[src/rtl/tlut_pkg.sv]
// tlut_pkg: shared types and width helpers for the temporal-LUT SIMD engine.
// Holds the FSM state enum, width functions and the max helper.
package tlut_pkg;

    typedef enum logic [1:0] {
        IDLE = 2'd0,
        LOAD = 2'd1,
        RUN  = 2'd2,
        DONE = 2'd3
    } tlut_state_e;

    // Width of the reduced weight sum.
    function automatic int wsum_w(input int ww, input int dc);
        return ww + $clog2(dc);
    endfunction

    // Minimum signed product width.
    function automatic int acc_w(input int ww, input int iw, input int dc);
        return ww + iw + $clog2(dc);
    endfunction

    // Pairwise unsigned maximum used by the early-termination reduction.
    function automatic int unsigned max_val(input int unsigned a,
                                           input int unsigned b);
        return (a > b) ? a : b;
    endfunction

endpackage

[src/rtl/tlut_simd_engine_adder_tree.sv]
// tlut_adder_tree: combinational signed reduction of N values of W bits.
// Odd element counts at any level pass the last element through.
module tlut_adder_tree #(
    parameter int N = 4,
    parameter int W = 8
) (
    input  logic [N-1:0][W-1:0]          in_i,
    output logic signed [W+$clog2(N)-1:0] sum_o
);

    localparam int OW = W + $clog2(N);
    localparam int LV = $clog2(N);

    function automatic int lvl_cnt(input int l);
        return (N + (1 << l) - 1) >> l;
    endfunction

    for (genvar l = 0; l <= LV; l++) begin : g_lv
        localparam int C = lvl_cnt(l);
        logic signed [OW-1:0] v [C];
        for (genvar i = 0; i < C; i++) begin : g_n
            if (l == 0) begin : g_leaf
                assign v[i] = OW'(signed'(in_i[i]));
            end else begin : g_node
                localparam int P = lvl_cnt(l - 1);
                if (2 * i + 1 < P) begin : g_add
                    assign v[i] = g_lv[l-1].v[2*i] + g_lv[l-1].v[2*i+1];
                end else begin : g_pass
                    assign v[i] = g_lv[l-1].v[2*i];
                end
            end
        end
    end

    assign sum_o = g_lv[LV].v[0];

endmodule

[src/rtl/tlut_simd_engine.sv]
// tlut_simd_engine: temporal-LUT SIMD multiply with valid/ready handshakes.
// Optional early termination enabled by defining TLUT_EARLY_TERM_EN.
module tlut_simd_engine
    import tlut_pkg::*;
#(
    parameter int DIM_A        = 4,
    parameter int DIM_C        = 4,
    parameter int INPUT_WIDTH  = 4,
    parameter int WEIGHT_WIDTH = 8,
    parameter int ACC_WIDTH    = acc_w(WEIGHT_WIDTH, INPUT_WIDTH, DIM_C)
) (
    input  logic                                  clk,
    input  logic                                  rst_n,
    input  logic                                  enable,
    input  logic                                  in_valid,
    output logic                                  in_ready,
    input  logic [DIM_A-1:0][INPUT_WIDTH-1:0]     input_bin,
    input  logic [DIM_C-1:0][WEIGHT_WIDTH-1:0]    weight_bin,
    output logic                                  out_valid,
    input  logic                                  out_ready,
    output logic [DIM_A-1:0][ACC_WIDTH-1:0]       product_out,
    output logic                                  busy
);

    localparam int WSW = wsum_w(WEIGHT_WIDTH, DIM_C);

    if (ACC_WIDTH < acc_w(WEIGHT_WIDTH, INPUT_WIDTH, DIM_C)) begin : g_bad_acc
        $error("ACC_WIDTH too small for the product range");
    end

    tlut_state_e                        state_q, state_d;
    logic [DIM_A-1:0][INPUT_WIDTH-1:0]  in_q, in_d;
    logic [DIM_C-1:0][WEIGHT_WIDTH-1:0] w_q, w_d;
    logic signed [WSW-1:0]              wsum_q, wsum_d, tree_sum;
    logic [INPUT_WIDTH-1:0]             cnt_q, cnt_d, kend;
    logic signed [ACC_WIDTH-1:0]        acc_q, acc_d;
    logic [DIM_A-1:0][ACC_WIDTH-1:0]    prod_q, prod_d;
    logic                               accept;

    tlut_adder_tree #(
        .N(DIM_C),
        .W(WEIGHT_WIDTH)
    ) u_tree (
        .in_i (w_q),
        .sum_o(tree_sum)
    );

`ifdef TLUT_EARLY_TERM_EN
    logic [INPUT_WIDTH-1:0] kend_q, kend_d, in_max;

    // Largest activation: the sweep can stop once it has been captured.
    always_comb begin
        int unsigned mx;
        mx = 0;
        for (int a = 0; a < DIM_A; a++) begin
            mx = max_val(mx, 32'(in_q[a]));
        end
        in_max = INPUT_WIDTH'(mx);
    end

    // Sweep end point register, loaded alongside wsum.
    always_ff @(posedge clk or negedge rst_n) begin
        if (!rst_n) begin
            kend_q <= '0;
        end else begin
            kend_q <= kend_d;
        end
    end

    assign kend_d = (state_q == LOAD) ? in_max : kend_q;
    assign kend   = kend_q;
`else
    assign kend = '1;
`endif

    // Next-state, datapath updates and handshake outputs.
    always_comb begin
        state_d  = state_q;
        in_d     = in_q;
        w_d      = w_q;
        wsum_d   = wsum_q;
        cnt_d    = cnt_q;
        acc_d    = acc_q;
        prod_d   = prod_q;
        in_ready = (state_q == IDLE) || ((state_q == DONE) && out_ready);
        accept   = in_valid && in_ready;

        unique case (state_q)
            IDLE: ;
            LOAD: begin
                wsum_d  = tree_sum;
                cnt_d   = '0;
                acc_d   = '0;
                state_d = RUN;
            end
            RUN: begin
                if (enable) begin
                    for (int a = 0; a < DIM_A; a++) begin
                        if (in_q[a] == cnt_q) begin
                            prod_d[a] = acc_q;
                        end
                    end
                    acc_d = acc_q + ACC_WIDTH'(wsum_q);
                    cnt_d = cnt_q + INPUT_WIDTH'(1);
                    if (cnt_q == kend) begin
                        state_d = DONE;
                    end
                end
            end
            DONE: begin
                if (out_ready) begin
                    state_d = IDLE;
                end
            end
            default: state_d = IDLE;
        endcase

        if (accept) begin
            in_d    = input_bin;
            w_d     = weight_bin;
            state_d = LOAD;
        end
    end

    // State and datapath registers.
    always_ff @(posedge clk or negedge rst_n) begin
        if (!rst_n) begin
            state_q <= IDLE;
            in_q    <= '0;
            w_q     <= '0;
            wsum_q  <= '0;
            cnt_q   <= '0;
            acc_q   <= '0;
            prod_q  <= '0;
        end else begin
            state_q <= state_d;
            in_q    <= in_d;
            w_q     <= w_d;
            wsum_q  <= wsum_d;
            cnt_q   <= cnt_d;
            acc_q   <= acc_d;
            prod_q  <= prod_d;
        end
    end

    assign out_valid   = (state_q == DONE);
    assign busy        = (state_q != IDLE);
    assign product_out = prod_q;

endmodule
[config.mk]
export PLATFORM = ihp-sg13g2
export DESIGN_NAME = tlut_simd_engine
export DESIGN_NICKNAME = d
export VERILOG_FILES = /design/src/rtl/tlut_pkg.sv /design/src/rtl/tlut_simd_engine_adder_tree.sv /design/src/rtl/tlut_simd_engine.sv
export SDC_FILE = /design/constraint.sdc
export NUM_CORES = 1
export LEC_CHECK = 0
export ABC_AREA = 1
export BUFFER_PORTS_ARGS = -buffer_cell sg13g2_buf_2
export CAP_MARGIN = 20
export CORE_AREA = 20 20 165 168
export DETAILED_ROUTE_END_ITERATION = 8
export DIE_AREA = 0 0 185 188
export GPL_ROUTABILITY_DRIVEN = 0
export PLACE_DENSITY = 0.82
export SLEW_MARGIN = 20
export SYNTH_ARGS = -nofsm -noshare
export SYNTH_HDL_FRONTEND = slang
export SYNTH_SLANG_ARGS = --single-unit
[constraint.sdc]
create_clock -name clk -period 2.15 [get_ports clk]
set_clock_uncertainty 0.15 [all_clocks]
set_input_delay 0.215 -clock clk [delete_from_list [all_inputs] [get_ports clk]]
set_output_delay 0.215 -clock clk [all_outputs]
set_load 0.05 [all_outputs]
Yosys cells after proc, flatten, opt, wreduce, memory -nomap -nowiden

Index checks and enable logic that the tools add are counted.

Multiplexer cells: 9
Reduce and logical (&&, ||, !) cells: 13
$add $sub $neg: 5
Eq/ne operators: 12

Operators with widths:

| cell                                                                    | number |
|---|---|
| 14-bit case mux with 2 select lines                                     | 1 |
| 8-bit by 8-bit adder with 9-bit output                                  | 2 |
| 4-bit == test                                                           | 4 |
| 14-bit by 10-bit adder with 14-bit output                               | 1 |
| 14-bit two-way mux                                                      | 1 |
| 3-bit AND reduction                                                     | 4 |
| 10-bit adder                                                            | 1 |
| 2-bit two-way mux                                                       | 4 |
| 4-bit case mux with 2 select lines                                      | 1 |
| 3-bit inequality test, second input constant                            | 2 |
| 2-bit case mux with 3 select lines                                      | 1 |
| 4-bit by 1-bit adder with 4-bit output, second input constant           | 1 |
| 2-bit == test, second input constant                                    | 2 |
| 4-bit == test, second input constant                                    | 1 |
| 4-bit two-way mux                                                       | 1 |
| 4-bit AND reduction                                                     | 1 |
| 2-bit nonzero test                                                      | 2 |
| 4-bit nonzero test                                                      | 1 |
| 3-bit by 1-bit inequality test with 1-bit output, second input constant | 1 |
| 2-bit by 1-bit == test with 1-bit output, second input constant         | 1 |
| 1-bit logical AND                                                       | 2 |
| 2-bit logical NOT                                                       | 1 |
| 2-bit inequality test, second input constant                            | 1 |
| 2-bit AND reduction                                                     | 1 |
| 1-bit logical OR                                                        | 1 |

Register bits after elaboration: 134
Word-level logic and storage cells: 55
Bits of input ports: 53

Depth between registers and ports, before layout

Depth after elaboration: 6
Depth in mapped cells: 21
Depth with buffers taken out: 21

By module

A second synthesis with hierarchy kept.

Cell total of the unflattened synthesis: 669
Area total of the unflattened synthesis: 11,837.1 µm²

By module, submodules not included:

| module           | instances | cells each | area each (µm²) |
|---|---|---|---|
| tlut_simd_engine | 1         | 522        | 10,400.1 |
| tlut_adder_tree  | 1         | 147        | 1,437.0 |

Worst setup path after synthesis

Ideal clock, no wire load.

Kind: register -> register
Start: reg w_q[17] (netlist name)
End: reg wsum_q[8]
Period minus slack after synthesis: 1.729 ns
Data arrival time: 1.462 ns
Library setup time: 0.118 ns
Path slack: 0.421 ns
Cell stages (with the launch flop): 20
Buffers on the path: 0
Path through: dfrbpq_1 > xnor2_1 > o21ai_1 > xor2_1 > xnor2_1 > nand2_2 > nand2_2 > nand2_2 > nand2_2 > nand2_2 > nand2_2 > nand2_1 > nand2_2 > nand2_2 > nand2_2 > nand2_2 > nand2_1 > nand2b_2 > nor2b_2 > nor2b_2

Word-level cells in the longest chain between the ends: 2

Ends and longest elaborated chain:

| item                                   | RTL line                          | source |
|---|---|---|
| from (decl)                            | tlut_simd_engine.sv:33            | `logic [DIM_C-1:0][WEIGHT_WIDTH-1:0] w_q, w_d;` |
| from (signal assigned)                 | tlut_simd_engine.sv:138           | `w_q <= w_d;` |
| 8-bit by 8-bit adder with 9-bit output | tlut_simd_engine_adder_tree.sv:27 | `assign v[i] = g_lv[l-1].v[2*i] + g_lv[l-1].v[2*i+1];` |
| 10-bit adder                           | tlut_simd_engine_adder_tree.sv:27 |  |
| to (signal assigned)                   | tlut_simd_engine.sv:139           | `wsum_q <= wsum_d;` |
| to (decl)                              | tlut_simd_engine.sv:34            | `logic signed [WSW-1:0] wsum_q, wsum_d, tree_sum;` |

Every way passes these cells.
A chain may end at the register's enable or synchronous reset.

Worst setup path after layout

Start: reg w_q[1] (netlist name)
End: reg wsum_q[8]

The elaborated chain is that of the path after synthesis.

==> flow_summary.yaml <==
floorplanning:
  die_area_um2: 34800
  die_w_um: 185
  die_y_um: 188
  initial_core_util: 0.566
  row_count: 38
  coreArea_um2: 20800
  tap_cells: 0
  ios: 112
clock_tree:
  tritoncts: "built"
  post_cts_resized: 0
  clk_pin_slew_ps: 30
  clockBufferDepth: 3
  cts_root_buf: "buf_8"
  cts_htree_levels: 5
  cts_sinks: 134
  insertion_delay_ps: 360
  cts_buffers: 49
synth:
  synth_comb_area_leader: "simple AND/OR/NAND/NOR gates"
  synth_compound_gate_area_share: 0.0989
  avgSynthCellArea_um2: 17.7
  muxShareOfSynthArea: 0.0695
  synthXorXnorAreaFrac: 0.0716
  synth_area_um2: 11800
  synthDistinctLibCells: 26
  ys_seq_area_frac: 0.558
  synth_seq_cells: 134
  syn_inst: 665
  syn_nets: 718
  ys.warnings.count: 1
  synthSimpleGateAreaFrac: 0.165
sta:
  drv_fanout: 1
  timing.fmax_mhz: 508
  worst_pin_slew_ps: 339
  worst_slack_ps: 182
  timing.final.crit_share: 0.915
  min_period_ps: 1970
  setup_violations: 0
  hold_violations: 0
  slew_violations: 0
  max_slew_margin: 0.865
worst_setup_path:
  worstPathRequired_ps: 2240
  crit_top_cell: "nand2_2"
  worstPathMaxFanout: 4
  worstPathCellList: "xnor2_1, o21ai_1, nand2_2, nand2_2, nand2_2, a21o_2, nand2_2, nand2_2, nand2_2, nand2_2, nand3_1, nand2_2, xnor2_1, nand2_2, nand3_1, nand2_2, nor2b_2, nor2b_2"
  path_class: "flop to flop"
  arrival_ps: 2060
  end_kind: "flop"
  worstSetupStartpointType: "flop"
  cp_slowest_stage_delay_ps: 200
  critPathSlowestCell: "dfrbpq_1"
  ff2ff_path_depth: 18
route:
  drc_errors: 0
  first_pass_iters: 5
  first_iter_violations: 339
  vias_per_cell: 5.95
  wl_um: 24200
  dr_total_vias: 5456
  ant_nets: 0
  drt-wirelength-per-cell_um: 26.4
hold_path:
  hp-class: "primary input to flop"
  min_path_cells: 3
placed_design:
  dp_hpwl_um: 16400
  place_ws_ps: 255
  io_buffers: 111
final_layout:
  drive_above_1_share: 0.224
  final_cell_mix: "dfrbpq_1, nand2_1, buf_2, o21ai_1, buf_1"
  syn_to_final_growth_pct: 30.9
  fillers: 834
  layout_commonest_cell: "dfrbpq_1"
  n_antenna_cell: 0
  multiInputGateArea_um2: 4760
  final-seq-area_um2: 6560
  layout.nets: 966
global_routing:
  grt_pass1_vias: 5590
  grt_pass1_wl_um: 37800
  grt_max_degree: 17
  track_usage: 0.0937
  grt_overflow_total: 0
  antenna_found_initial: 0
run:
  timing.max_cap.violations: 0
run_status:
  violations: "fanout limit"
  status: "complete, but fails checks"
[final timing paths]
check / endpoint / slack [ps] / start
min in group asynchronous: in_q[2] / 330 / rst_n
hold / removal: in_q[10] / 60 / in_valid
setup / recovery: wsum_q[8] / 180 / w_q[1]
setup reg to reg: wsum_q[8] / 180 / w_q[1]
hold reg to reg: product_out[17] / 140 / product_out[17]
max in group asynchronous: product_out[40] / 830 / rst_n
[sequential cells by signal (all words and copies together) (netlist names)]
| register | count |
|---|---|
| acc_q | 14 |
| wsum_q | 10 |
| cnt_q | 4 |
| w_q | 32 |
| product_out | 56 |
| state_q | 2 |
| in_q | 16 |
[synth_stat cells]
cell type | count | share of area
nor2b_1 | 2 | 0.0015
dfrbpq_1 | 134 | 0.56
a21o_1 | 2 | 0.0022
nor2b_2 | 3 | 0.0032
a21oi_1 | 29 | 0.022
nand3b_1 | 1 | 0.0011
nand2_2 | 35 | 0.032
xnor2_1 | 30 | 0.037
xor2_1 | 28 | 0.035
nor3_1 | 1 | 0.00077
inv_1 | 43 | 0.020
mux2_1 | 45 | 0.069
a22oi_1 | 4 | 0.0037
nand4_1 | 4 | 0.0037
or2_1 | 1 | 0.00077
a21o_2 | 1 | 0.0012
nand2b_2 | 2 | 0.0025
nor2_1 | 22 | 0.014
buf_2 | 2 | 0.0015
nand2b_1 | 12 | 0.0093
and2_1 | 1 | 0.00077
o21ai_1 | 90 | 0.069
nand3_1 | 22 | 0.017
nand2_1 | 126 | 0.078
nor4_1 | 1 | 0.00093
buf_1 | 24 | 0.015
[stage by stage]
step	cell area, µm²	TNS, ps	util	std cells	hold WS [ps]
final	15400	0	0.742	917	59.6
after global routing	15400	-12.8	0.742	917	55.4
after CTS	15400	0	0.741	914	51.8
after detailed placement	13000	0	0.626	808	132
after global placement	13000	0	0.626	808	127
after floorplan	11800	0	-	665	129
[worst max-delay path, delay by kind of cell (launching register included)]
kind,cells,cell delay (ps)
AO/OA/AOI/OAI,2,370
XOR/XNOR,2,260
flip-flops,1,200
AND/OR/NAND/NOR,14,860
[cell type report]
type / instances / area share
multi-input combinational: 462 / 0.310
timing repair buffer: 223 / 0.149
sequential: 134 / 0.427
inverter: 43 / 0.0152
clock inverter: 6 / 0.00212
clock buffer: 49 / 0.0977
[repair_timing]
action | in CTS | in global routing
hold endpoints to repair | 53 | 0
hold buffers | 51 | 0
endpoints found under the setup margin | 0 | 2
setup buffers | 0 | 3
[layer usage]
metal   wire [µm]  up-vias  GRT usage
Metal1          -     2814          -
Metal5         65        -          0
Metal3      10600      120      0.146
Metal2      12700     2517      0.237
Metal4        781        5    0.00228
[kinds of logic after synthesis]
family	after synthesis
AOI/OAI and AO/OA	126
xor gates and xnor gates	58
buffers and inverters	69
DFF	134
muxes	45
and+or+nand+nor	233
Power is left out: the tool's default activity adds up to more than one toggle a clock period on the data nets, which glitch-free logic cannot reach.
